**config.mk**
```make
export PLATFORM = ihp-sg13g2
export DESIGN_NAME = id_ex_stage
export DESIGN_NICKNAME = d
export VERILOG_FILES = /design/src/rtl/id_ex_stage.sv
export SDC_FILE = /design/constraint.sdc
export NUM_CORES = 1
export LEC_CHECK = 0
export CAP_MARGIN = 20
export CORE_MARGIN = 20
export CORE_UTILIZATION = 45
export CTS_BUF_LIST = sg13g2_buf_16
export CTS_CLUSTER_SIZE = 5
export DETAILED_ROUTE_END_ITERATION = 7
export DONT_BUFFER_PORTS = 1
export PLACE_DENSITY = 0.74
export REMOVE_ABC_BUFFERS = 1
export SETUP_SLACK_MARGIN = 0.1
export SYNTH_ARGS = -nofsm -noshare
export SYNTH_HDL_FRONTEND = slang
export SYNTH_SLANG_ARGS = --single-unit
```
**constraint.sdc**
```tcl
create_clock -name clk_i -period 1.4 [get_ports clk_i]
set_clock_uncertainty 0.2 [all_clocks]
set_input_delay 0.21 -clock clk_i [delete_from_list [all_inputs] [get_ports clk_i]]
set_output_delay 0.21 -clock clk_i [all_outputs]
set_load 0.01 [all_outputs]
```
**src/rtl/id_ex_stage.sv**
```systemverilog
`default_nettype none
// ============================================================================
// Module      : id_ex_stage
// Description : ID/EX pipeline register for the 5-stage 32-bit CPU, with
//               integrated load-use hazard detection. Captures decoded
//               operands, register addresses and the WB/M/EX control groups
//               from ID and presents them to EX. On a load-use hazard it
//               asserts stall_o (hold PC and IF/ID) and inserts a bubble.
//               A branch flush also inserts a bubble.
// Revision    : 1.0 - initial release
//
// Optional    : define ID_EX_PERF_EN to add bubble_cnt_o, a saturating
//               32-bit count of bubbles inserted while out of reset.
//
// Ports
//   clk_i            in   clock, all state on rising edge
//   rst_i            in   synchronous active-high reset
//   IF_ID_RSaddr_i   in   rs of instruction in ID
//   IF_ID_RTaddr_i   in   rt of instruction in ID
//   RDaddr_i         in   rd of instruction in ID
//   RSdata_i         in   register-file rs read data
//   RTdata_i         in   register-file rt read data
//   imm_i            in   sign-extended immediate
//   WB_i             in   [1]=RegWrite [0]=MemtoReg
//   M_i              in   [1]=MemRead  [0]=MemWrite
//   EX_i             in   [3]=RegDst [2]=ALUSrc [1:0]=ALUOp
//   flush_i          in   branch taken: squash ID instruction
//   ID_EX_*_o        out  registered fields presented to EX
//   ID_EX_valid_o    out  1 = real instruction, 0 = bubble
//   stall_o          out  combinational: hold PC and IF/ID this cycle
//   bubble_cnt_o     out  (ID_EX_PERF_EN only) saturating bubble count
// ============================================================================
module id_ex_stage #(
  parameter int DATA_W = 32,
  parameter int ADDR_W = 5
) (
  input  logic              clk_i,
  input  logic              rst_i,
  input  logic [ADDR_W-1:0] IF_ID_RSaddr_i,
  input  logic [ADDR_W-1:0] IF_ID_RTaddr_i,
  input  logic [ADDR_W-1:0] RDaddr_i,
  input  logic [DATA_W-1:0] RSdata_i,
  input  logic [DATA_W-1:0] RTdata_i,
  input  logic [DATA_W-1:0] imm_i,
  input  logic [1:0]        WB_i,
  input  logic [1:0]        M_i,
  input  logic [3:0]        EX_i,
  input  logic              flush_i,
  output logic [ADDR_W-1:0] ID_EX_RSaddr_o,
  output logic [ADDR_W-1:0] ID_EX_RTaddr_o,
  output logic [ADDR_W-1:0] ID_EX_RDaddr_o,
  output logic [DATA_W-1:0] ID_EX_RSdata_o,
  output logic [DATA_W-1:0] ID_EX_RTdata_o,
  output logic [DATA_W-1:0] ID_EX_imm_o,
  output logic [1:0]        ID_EX_WB_o,
  output logic [1:0]        ID_EX_M_o,
  output logic [3:0]        ID_EX_EX_o,
  output logic              ID_EX_valid_o,
  output logic              stall_o
`ifdef ID_EX_PERF_EN
  ,
  output logic [31:0]       bubble_cnt_o
`endif
);

  logic [ADDR_W-1:0] r_rs_addr;
  logic [ADDR_W-1:0] r_rt_addr;
  logic [ADDR_W-1:0] r_rd_addr;
  logic [DATA_W-1:0] r_rs_data;
  logic [DATA_W-1:0] r_rt_data;
  logic [DATA_W-1:0] r_imm;
  logic [1:0]        r_wb;
  logic [1:0]        r_m;
  logic [3:0]        r_ex;
  logic              r_valid;

  logic              w_stall;
  logic              w_bubble;

  // A load in EX whose destination (rt) is read by the ID instruction.
  // The rt compare is applied even when the ID instruction does not read rt;
  // this costs an occasional extra stall but never misses a hazard.
  // A load to register 0 never creates a dependency.
  assign w_stall = r_valid & r_m[1] & (r_rt_addr != '0) &
                   ((r_rt_addr == IF_ID_RSaddr_i) | (r_rt_addr == IF_ID_RTaddr_i));

  assign w_bubble = flush_i | w_stall;

  // Bubbles zero every field, so the forwarding unit sees no address match,
  // the hazard check sees no load, and EX/MEM sees no RegWrite/MemWrite.
  always_ff @(posedge clk_i) begin
    if (rst_i || w_bubble) begin
      r_rs_addr <= '0;
      r_rt_addr <= '0;
      r_rd_addr <= '0;
      r_rs_data <= '0;
      r_rt_data <= '0;
      r_imm     <= '0;
      r_wb      <= '0;
      r_m       <= '0;
      r_ex      <= '0;
      r_valid   <= 1'b0;
    end else begin
      r_rs_addr <= IF_ID_RSaddr_i;
      r_rt_addr <= IF_ID_RTaddr_i;
      r_rd_addr <= RDaddr_i;
      r_rs_data <= RSdata_i;
      r_rt_data <= RTdata_i;
      r_imm     <= imm_i;
      r_wb      <= WB_i;
      r_m       <= M_i;
      r_ex      <= EX_i;
      r_valid   <= 1'b1;
    end
  end

`ifdef ID_EX_PERF_EN
  localparam logic [31:0] c_CNT_MAX = 32'hFFFF_FFFF;

  logic [31:0] r_bubble_cnt;

  always_ff @(posedge clk_i) begin
    if (rst_i) begin
      r_bubble_cnt <= '0;
    end else if (w_bubble && (r_bubble_cnt != c_CNT_MAX)) begin
      r_bubble_cnt <= r_bubble_cnt + 32'd1;
    end
  end

  assign bubble_cnt_o = r_bubble_cnt;
`endif

  assign ID_EX_RSaddr_o = r_rs_addr;
  assign ID_EX_RTaddr_o = r_rt_addr;
  assign ID_EX_RDaddr_o = r_rd_addr;
  assign ID_EX_RSdata_o = r_rs_data;
  assign ID_EX_RTdata_o = r_rt_data;
  assign ID_EX_imm_o    = r_imm;
  assign ID_EX_WB_o     = r_wb;
  assign ID_EX_M_o      = r_m;
  assign ID_EX_EX_o     = r_ex;
  assign ID_EX_valid_o  = r_valid;
  assign stall_o        = w_stall;

endmodule
`default_nettype wire

```
# Yosys cells after proc, flatten, opt, wreduce, memory -nomap -nowiden
# Cells that the tools add are included.
# Widths: inputs -> output; s select.
# op_classes
eq_ne,2
mux,1
n_bitwise,5
n_reduce_logical,2
# ops
op,n
$eq 5x5->1,2
$reduce_bool 5->1,1
$and 1x1->1,3
$or 1x1->1,2
$logic_or 1x1->1,1
$mux 1,1
# totals
regBits,120
inputBits,122
output_inout_bits,121
wordCells,20

# Longest topological paths before layout
# Gate-level depths: netlist (run 1).
# depth
ltp_word,6
depth_mapped,8

# Worst setup path after synthesis (run 1)
# OpenSTA, ideal clock, no wires.
# synth_timing
path_kind,register -> register
from,"reg r_rt_addr[1], in the netlist ID_EX_RTaddr_o[1]"
to,"reg r_ex[1], in the netlist ID_EX_EX_o[1]"
setup_ns,0.116
t_arrival_ns,0.938
slack_ns,0.146
path_stages_with_launch,9
period_less_slack_ns,1.254
path_cell_list,dfrbpq_1 -> xor2_1 -> nor3_1 -> a22oi_1 -> o21ai_1 -> buf_2 -> buf_16 -> buf_16 -> nor2_2
# synth_between
elab_chain_cells,5
elab_cells_between_ends,8
classes_between,2 x eq/ne; 4 x bitwise; 2 x reduce/logical
# synth_lines
item,line,text
"start, declared",67,logic [ADDR_W-1:0] r_rt_addr;
"start signal, assigned",105,r_rt_addr <= IF_ID_RTaddr_i;
$eq 5x5->1 / $reduce_bool 5->1 (equally long branches),"85, 84",
$or 1x1->1 / $and 1x1->1 (equally long branches),"85, 84",
$and 1x1->1 *,84,assign w_stall = r_valid & r_m[1] & (r_rt_addr != '0) &
$or 1x1->1 *,87,assign w_bubble = flush_i | w_stall;
$logic_or 1x1->1 *,92,if (rst_i || w_bubble) begin
"end signal, assigned",112,r_ex <= EX_i;
"end, declared",74,logic [3:0] r_ex;
# Every way passes the cells marked *; elsewhere a longest branch is shown, timed or not.
# A chain may end at the register's enable or synchronous reset.

# Final worst setup path (run 1)
# layout_timing
from,"reg r_rt_addr[2], in the netlist ID_EX_RTaddr_o[2]"
to,"reg r_rt_addr[0], in the netlist ID_EX_RTaddr_o[0]"
# layout_between
elab_chain_cells,5
elab_cells_between_ends,8
classes_between,2 x eq/ne; 4 x bitwise; 2 x reduce/logical
# layout_lines
item,line
$eq 5x5->1 / $reduce_bool 5->1 (equally long branches),"85, 84"
$or 1x1->1 / $and 1x1->1 (equally long branches),"85, 84"
$and 1x1->1 *,84
$or 1x1->1 *,87
$logic_or 1x1->1 *,92
# Marks and branches as above.

==> run metrics, run 1 <==
nature of the critical path endpoint=flip-flop; PD cells=861 nW/µm²; max-fanout violation count=1; global route overflow=0; crit path launch=ID_EX_RTaddr_o[2]; largest net degree at the start of global routing=17; global-route wire length before repair=between 30 and 40 mm; Fin. Hold Viols=0; combinational fraction of design power=under 10%; number of synthesized register bits=120; Max transition margin=between 90% and 100%; Skew-Pair Late Insertion Delay=roughly 0.28 ns; # diodes=0; area grow syn2layout=65.3%; cell family with most CP delay=buffers and inverters; internal cell power=~0.010 W; share of cells above drive strength 1=between 20% and 30%; max-cap violations=0; initial antenna violation count=0; gpl congestion=slightly below 0.6; clock power share=about 55%; DR WL/cell=31.1 µm; number of setup violations in the final report=92; r2r worst-path depth=8; post-synth cell types=14; number of fill cells=just under 600; Final Instance Count excl. Fillers=a little over 700; Pwr Total=0.0122 W; ANT nets after route=0; worst-case vdd ir drop=5.40 mV; Worst R2R Start=ID_EX_RTaddr_o[2]; initial core utilization=between 40% and 50%; vias in the first global route=between 3000 and 4000; status=finished with violations; Total Nets Final=~830; setup repair after global routing missed its margin=yes; most common cell after layout, fill and taps aside=inv_1; residual DRC count=0; Seq pwr share=40.2%; worst hold path type=in2reg; worst endpoint data arrival time=around 1.4 ns; Avg Cell Area, Syn=21.6 µm²; vias per cell=about 4.6; CP required=about 1.4 ns; Net Sw Power=just under 0.002 W; Fmax=0.690 GHz; total CTS buffers=49; final setup margin=-0.0483 ns; cell depth of the worst setup path=8; crit start category=flip-flop; Syn Std Cell Area=approximately 8500 µm²; DP Worst Slack=-0.0372 ns; via count=between 3000 and 4000; clock root buffer=buf_16; static leakage=around 440 nW; critical path buffer and inverter count=3; clk sinks=120; switch share=between 10% and 20%; H-tree Lvls=5; Period Utilization, post-route=103%; drt pass-1 iters=4; DP Cell Count=530; CTS tree=built; critical path's slowest cell=dfrbpq_2; Post-Syn Instances=approximately 400; cell breakdown of the critical path=xor2_1 -> nor2_1 -> a22oi_1 -> o21ai_1 -> buf_4 -> buf_2 -> buf_2 -> nor2_1; maximum fanout along the worst path=5; die width=178 µm; Slew @ Worst Pin=around 0.20 ns; Core Footprint=between 15000 and 20000 µm²; min cycle time layout=around 1.4 ns; Row Count=35; delay of the slowest critical-path stage=approximately 0.20 ns; final core utilization=between 70% and 80%; register area share after synthesis=68.8%; initial DRC count=between 150 and 200; Die ar.=31600 µm²; Reg2Reg Setup Slack=-0.05 ns; IO buf count=0; die span in y=about 180 µm; Final Max Slew Viols=0; clk slew on worst S/H paths=roughly 0.020 ns; Tap Cells=0; Detailed Place HPWL=between 10 and 15 mm; I/O Pins=~240; Bufs on Longest Clock Path=3; Post-Route WL=about 22 mm; reg2reg end=ID_EX_RTaddr_o[0]; Syn. warnings=1; critical path capture point=ID_EX_RTaddr_o[0]; Total GRT Usage=slightly above 9%; failing checks=fanout limit, setup timing; commonest cells after routing, fill and taps aside=inv_1, dlygate4sd3_1, tiehi; CP Class=reg2reg; TNS Setup=-2.16 ns
tightest hold or removal path: stages:
cell and delay [ns]:
dlygate4sd3_1 0.36, inv_1 0.04, nor2_2 0.03
state kept, by name, indices dropped and copies added (netlist names):
name	cells
ID_EX_RSdata_o	32
ID_EX_RTdata_o	32
ID_EX_imm_o	32
ID_EX_RDaddr_o	5
ID_EX_RSaddr_o	5
ID_EX_RTaddr_o	5
ID_EX_EX_o	4
ID_EX_M_o	2
ID_EX_WB_o	2
ID_EX_valid_o	1
stage by stage:
| step | cell area, µm² | hold slack (ns) |
|---|---|---|
| floorplan | 8880 | 0.0939 |
| global placement | 9360 | 0.0957 |
| detailed placement | 9360 | 0.0967 |
| CTS | 13700 | -0.182 |
| global route | 14100 | 0.179 |
| finish | 14100 | 0.193 |
layout make-up:
cell class	count	area, µm²	share of cell area, %
Clock inverter	8	43.5	0.308
Inverter	120	653	4.63
Multi-Input combinational cell	140	1530	10.8
Tie cell	120	871	6.17
Timing Repair Buffer	161	2920	20.7
Sequential cell	120	5890	41.7
Clock buffer	49	2220	15.7
metal layers:
metal   vias up  global-route usage [%]  wire, µm
Metal5        -                       0         0
Metal4        0                       0       501
Metal3       66                    12.6      8420
Metal2     1517                    26.2     13400
Metal1     1717                       -         -
kinds of logic (layout without fill, tap and decap cells):
| logic type | after synthesis | count (layout) | synth area share, % |
|---|---|---|---|
| compound gates | 3 | 3 | 0.339 |
| xor+xnor | 10 | 10 | 1.70 |
| buf+inv | 134 | 338 | 13.8 |
| flops | 120 | 120 | 68.8 |
| other cells | 1 | 120 | 0.0850 |
| simple gates | 127 | 127 | 15.2 |
power groups by stage:
stage                     Combinational, W  Clock [W]  Sequential, W
after CTS                         0.000484    0.00673        0.00489
after global routing              0.000606    0.00694        0.00489
after floorplan                   0.000291          0        0.00488
final                             0.000563    0.00671        0.00488
after detailed placement          0.000248          0        0.00491
after global placement            0.000241          0        0.00491
cells in the mapped netlist, drive strengths merged:
cell type / count / share of area, %
xor2: 10 / 1.7
o21ai: 2 / 0.21
dfrbpq: 120 / 69
a22oi: 1 / 0.13
tiehi: 1 / 0.085
nor2: 123 / 15
nor3: 2 / 0.30
buf: 14 / 6.2
inv: 120 / 7.6
or4: 1 / 0.17
and2: 1 / 0.11
how the worst min path moves through the flow:
stage	start	end	slack, ns	cells after the start
after floorplan	EX_i[0]	ID_EX_EX_o[0]	0.09	2
after global placement	EX_i[0]	ID_EX_EX_o[0]	0.1	2
after detailed placement	IF_ID_RSaddr_i[3]	ID_EX_RSaddr_o[3]	0.1	2
after CTS	RSdata_i[10]	ID_EX_RSdata_o[10]	-0.18	2
after global routing	RSdata_i[29]	ID_EX_RSdata_o[29]	0.18	3
final	RSdata_i[29]	ID_EX_RSdata_o[29]	0.19	3
what timing repair did:
action                                  in CTS  in global routing
endpoints found under the setup margin     115                120
gates resized for setup                     18                 31
pin swaps                                    3                 12
setup buffers                                3                  7
endpoints found under the hold margin      119                  3
hold buffers                               118                  3
Power figures use the tool's default switching activity.
==> inputs of run 2 (changes only) <==
Clock period 1.4 ns to 1.6 ns, I/O delays scaled along.
==> run metrics, run 2 (same netlist as run 1, synthesis figures left out) <==
status=finished with violations; failing checks=fanout limit; maximum fanout along the worst path=8 (+3); max-cap violations=0 (unchanged); Detailed Place HPWL=14.1 mm (+1.5%); Tap Cells=0 (unchanged); gpl congestion=0.586 (-0.17%); commonest cells after routing, fill and taps aside=inv_1, tiehi, dlygate4sd3_1; Period Utilization, post-route=91.4% (-12 points); delay of the slowest critical-path stage=0.21 ns (about the same); min cycle time layout=1.46 ns (+0.0140 ns); clk slew on worst S/H paths=0.02 ns (about the same); total CTS buffers=49 (unchanged); Row Count=35 (unchanged); setup repair after global routing missed its margin=yes; residual DRC count=0 (unchanged); number of setup violations in the final report=0 (-100%); area grow syn2layout=59.5%; global-route wire length before repair=30.6 mm (-0.68%); vias per cell=4.59 (about the same); cell depth of the worst setup path=8 (unchanged); worst hold path type=in2reg; Register Area=5890 µm² (unchanged); Post-Route WL=22.4 mm (about the same); crit path launch=ID_EX_RTaddr_o[0]; Fmax=0.684 GHz (-0.95%); largest net degree at the start of global routing=17 (unchanged); nature of the critical path endpoint=flip-flop; worst-case vdd ir drop=6.01 mV (+11%); share of cells above drive strength 1=25.7% (-1.6 points); I/O Pins=243 (unchanged); clock root buffer=buf_16; drt pass-1 iters=4 (unchanged); Final Instance Count excl. Fillers=708 (-1.4%); static leakage=455 nW (+4.1%); Die ar.=31600 µm² (unchanged); vias in the first global route=3416 (-0.35%); crit start category=flip-flop; number of fill cells=618 (+7.1%); via count=3251 (-1.5%); cell breakdown of the critical path=xor2_1 -> nor3_2 -> a22oi_1 -> o21ai_1 -> buf_8 -> buf_2 -> buf_1 -> nor2_1; clk sinks=120 (unchanged); area occupied by multi-input gates=1500 µm² (-1.9%); PD cells=775 nW/µm² (-10%); IO buf count=0 (unchanged); # diodes=0 (unchanged); DR WL Metal4=544 µm (+8.6%); Total GRT Usage=9.33% (+0.044 points); Slew @ Worst Pin=0.216 ns (+0.0172 ns); Worst R2R Start=ID_EX_RTaddr_o[0]; die width=178 µm (unchanged); critical path buffer and inverter count=3 (unchanged); max-fanout violation count=1 (unchanged); ANT nets after route=0 (unchanged); reg2reg end=ID_EX_RTaddr_o[3]; Core Footprint=18200 µm² (unchanged); critical path's slowest cell=dfrbpq_2; TNS Setup=0 ns (+2.16 ns); r2r worst-path depth=8 (unchanged); CP required=1.57 ns (+0.21 ns); CTS tree=built; critical path capture point=ID_EX_RTaddr_o[3]; DP Cell Count=526 (-0.75%); initial DRC count=193 (+12%); Max transition margin=91.4% (-0.69 points); worst endpoint data arrival time=1.43 ns (+0.02 ns); Final Max Slew Viols=0 (unchanged); initial core utilization=47.0% (unchanged); DR WL/cell=31.6 µm (+1.5%); Skew-Pair Late Insertion Delay=0.28 ns (about the same); WL Metal3=8.24 mm (-2.2%); Fin. Hold Viols=0 (unchanged); H-tree Lvls=5 (unchanged); CP Class=reg2reg; initial antenna violation count=0 (unchanged); Hold Slack=0.135 ns (-0.0587 ns); Total Nets Final=824 (-1.2%); most common cell after layout, fill and taps aside=inv_1; Bufs on Longest Clock Path=3 (unchanged); Hold Path Depth=5 (+2); cell family with most CP delay=buffers and inverters; Metal2 WL=13.6 mm (+1.1%); die span in y=178 µm (unchanged); global route overflow=0 (unchanged); Reg2Reg Setup Slack=0.14 ns (+0.19 ns)
-- run 2: cell count changes in the layout (fill, tap and decap cells not counted) --
cell / delta
buf_16: -8
nor2_1: +8
nor2_2: -8
buf_8: -7
buf_2: +5
buf_4: +4
buf_1: -2
dlygate4sd3_1: -2
-- run 2: final cells by class --
cell class                 instances  area share (%)
tie                              120            6.39
sequential                       120            43.2
timing repair buffer             151            18.0
inverter                         120            4.80
clock inverter                     8           0.320
clock buffer                      49            16.3
multi-input combinational        140            11.0
-- run 2: worst min-delay path, delay by kind of cell --
family	cells	cell delay, ns
AO/OA/AOI/OAI	1	0.06
buffers and inverters	2	0.21
AND/OR/NAND/NOR	2	0.06
-- run 2: power breakdown --
| group | switching (W) | internal (W) |
|---|---|---|
| sequential | 0.0000719 | 0.00420 |
| combinational | 0.000191 | 0.000246 |
| clock | 0.00141 | 0.00444 |
| total | 0.00167 | 0.00889 |
-- run 2: metal layers --
| metal | up-vias | share of wire [%] | GRT usage [%] |
|---|---|---|---|
| Metal5 | - | 0 | 0 |
| Metal4 | 0 | 2.4 | 0.476 |
| Metal3 | 57 | 37 | 11.9 |
| Metal2 | 1494 | 61 | 26.8 |
| Metal1 | 1700 | - | - |
-- run 2: through the flow --
stage	instance area [µm²]	worst slack, ns	total power (W)	utilization [%]
floorplan	8880	-4.04	0.00453	-
global placement	9120	0.105	0.00448	50.2
detailed placement	9130	-0.0686	0.00449	50.3
CTS	13300	0.122	0.0105	73.4
global route	13600	0.0538	0.0108	75.0
finish	13600	0.138	0.0106	75.0
-- run 2: worst min path at each step --
stage | endpoint | from
2_1_floorplan | ID_EX_EX_o[0] | EX_i[0]
3_3_place_gp | ID_EX_RDaddr_o[2] | RDaddr_i[2]
4_1_cts | ID_EX_imm_o[12] | imm_i[12]
5_1_grt | ID_EX_imm_o[8] | flush_i
3_5_place_dp | ID_EX_M_o[1] | M_i[1]
6_report | ID_EX_RTdata_o[4] | flush_i
-- run 2: what timing repair did --
action / 4_1_cts / 5_1_grt
hold buffers: 117 / 2
setup buffers: 0 / 6
resized for setup: 8 / 30
setup endpoints to repair: 21 / 107
pin swaps: 2 / 4
endpoints found under the hold margin: 119 / 2
==> inputs of run 3 (changes only) <==
Settings changed: BUFFER_PORTS_ARGS set to -buffer_cell sg13g2_buf_2, DONT_BUFFER_PORTS 1 to not set, PLACE_DENSITY 0.74 to 0.89.
==> run metrics, run 3 (same netlist as run 1, synthesis figures left out) <==
worst hold path type=in2reg; min cycle time layout=1.50 ns (+0.0404 ns); CTS tree=built; I/O Pins=243 (unchanged); failing checks=fanout limit; Post-Route WL=28.3 mm (+27%); clock root buffer=buf_16; initial core utilization=47.0% (unchanged); crit path launch=ID_EX_RTaddr_o[2]; DR WL Metal4=1.23 mm (+130%); Fin. Hold Viols=0 (unchanged); CP required=1.16 ns (-0.41 ns); number of fill cells=519 (-16%); area grow syn2layout=84.8%; PD cells=687 nW/µm² (-11%); area occupied by multi-input gates=1500 µm² (unchanged); via count=4404 (+35%); global-route wire length before repair=37.4 mm (+22%); die span in y=178 µm (unchanged); die width=178 µm (unchanged); commonest cells after routing, fill and taps aside=buf_2, inv_1, tiehi; crit start category=flip-flop; initial antenna violation count=0 (unchanged); Final Max Slew Viols=0 (unchanged); max-cap violations=0 (unchanged); DR WL/cell=29.9 µm (-5.3%); worst-case vdd ir drop=8.42 mV (+40%); Worst R2R Start=ID_EX_RTaddr_o[2]; Tap Cells=0 (unchanged); status=finished with violations; clk slew on worst S/H paths=0.02 ns (about the same); drt pass-1 iters=5 (+1); total CTS buffers=49 (unchanged); residual DRC count=0 (unchanged); share of cells above drive strength 1=44.8% (+19 points); TNS Setup=0 ns (unchanged); static leakage=350 nW (-23%); ANT nets after route=0 (unchanged); nature of the critical path endpoint=output port; vias in the first global route=4285 (+25%); initial DRC count=233 (+21%); worst endpoint data arrival time=1.06 ns (-0.37 ns); largest net degree at the start of global routing=17 (unchanged); setup repair after global routing missed its margin=yes; delay of the slowest critical-path stage=0.21 ns (about the same); top routing layer used=Metal4; Metal2 WL=16.9 mm (+25%); number of setup violations in the final report=0 (unchanged); max-fanout violation count=1 (unchanged); Skew-Pair Late Insertion Delay=0.28 ns (about the same); global route overflow=0 (unchanged); gpl congestion=0.596 (+1.7%); r2r worst-path depth=8 (unchanged); WL Metal3=10.1 mm (+23%); Fmax=0.666 GHz (-2.7%); maximum fanout along the worst path=4 (-4); clk sinks=120 (unchanged); Total Nets Final=1063 (+29%); Register Area=5890 µm² (unchanged); H-tree Lvls=5 (unchanged); Reg2Reg Setup Slack=0.14 ns (about the same); # diodes=0 (unchanged); CP Class=reg2out; Max transition margin=93.2% (+1.8 points); Hold Path Depth=6 (+1); IO buf count=242 (+242); reg2reg end=ID_EX_imm_o[17]; critical path capture point=stall_o; Slew @ Worst Pin=0.171 ns (-0.0448 ns); cell breakdown of the critical path=xor2_1 -> nor3_2 -> a22oi_1 -> nor2_2 -> buf_2; Bufs on Longest Clock Path=3 (unchanged); vias per cell=4.65 (+1.3%); Pwr Total=0.0108 W (+2.7%); critical path's slowest cell=dfrbpq_2; most common cell after layout, fill and taps aside=buf_2; Row Count=35 (unchanged); Die ar.=31600 µm² (unchanged); Core Footprint=18200 µm² (unchanged); Period Utilization, post-route=93.9% (+2.5 points); Detailed Place HPWL=15.8 mm (+12%); Total GRT Usage=11.3% (+1.9 points)
-- run 3: cell type report --
| type | count | area share, % |
|---|---|---|
| Sequential cell | 120 | 37.3 |
| Tie cell | 120 | 5.52 |
| Clock inverter | 8 | 0.276 |
| Inverter | 120 | 4.14 |
| Timing Repair Buffer | 390 | 29.2 |
| Multi-Input combinational cell | 140 | 9.48 |
| Clock buffer | 49 | 14.1 |
-- run 3: how the worst min path moves through the flow --
stage                      startpoint            endpoint  slack [ns]
after global placement      imm_i[31]     ID_EX_imm_o[31]        0.19
after CTS                     flush_i  ID_EX_RSdata_o[20]        0.18
after floorplan               EX_i[0]       ID_EX_EX_o[0]        0.12
final                           rst_i  ID_EX_RTdata_o[27]        0.18
after detailed placement  RDaddr_i[4]   ID_EX_RDaddr_o[4]        0.19
after global routing            rst_i  ID_EX_RTdata_o[27]        0.20
-- run 3: where the power goes --
group | total [W] | internal (W) | switching (W)
Combinational | 0.000672 | 0.000373 | 0.000299
Sequential | 0.00423 | 0.00420 | 0.0000282
Clock | 0.00594 | 0.00444 | 0.00150
Total | 0.0108 | 0.00902 | 0.00182
-- run 3: what timing repair did --
action                                 in CTS  in global routing
endpoints found under the hold margin     119                  0
hold buffers                              119                  0
gates resized for setup                     1                 29
setup buffers                               0                  1
pin swaps                                   0                  6
setup endpoints to repair                   8                114
-- run 3: critical path, delay by kind of cell (launching register included) --
family	cells	cell delay, ns
compound gates	1	0.13
buf+inv	1	0.11
simple gates	2	0.22
flops	1	0.21
xor+xnor	1	0.12
-- run 3: through the flow --
stage          instances  util (%)  setup WS [ns]  hold WS (ns)  area, µm²
2_1_floorplan        500         -          -4.04         0.124       8880
3_3_place_gp         770      63.0         0.0859         0.186      11400
3_5_place_dp         770      63.0         0.0323         0.190      11400
4_1_cts              946      86.2          0.108         0.181      15600
5_1_grt              947      86.9         0.0542         0.204      15800
6_report             947      86.9         0.0974         0.184      15800
-- run 3: routing by layer --
metal	vias up	GRT usage, %
Metal5	-	0
Metal1	2177	-
Metal4	0	0.592
Metal3	143	14.2
Metal2	2084	32.6
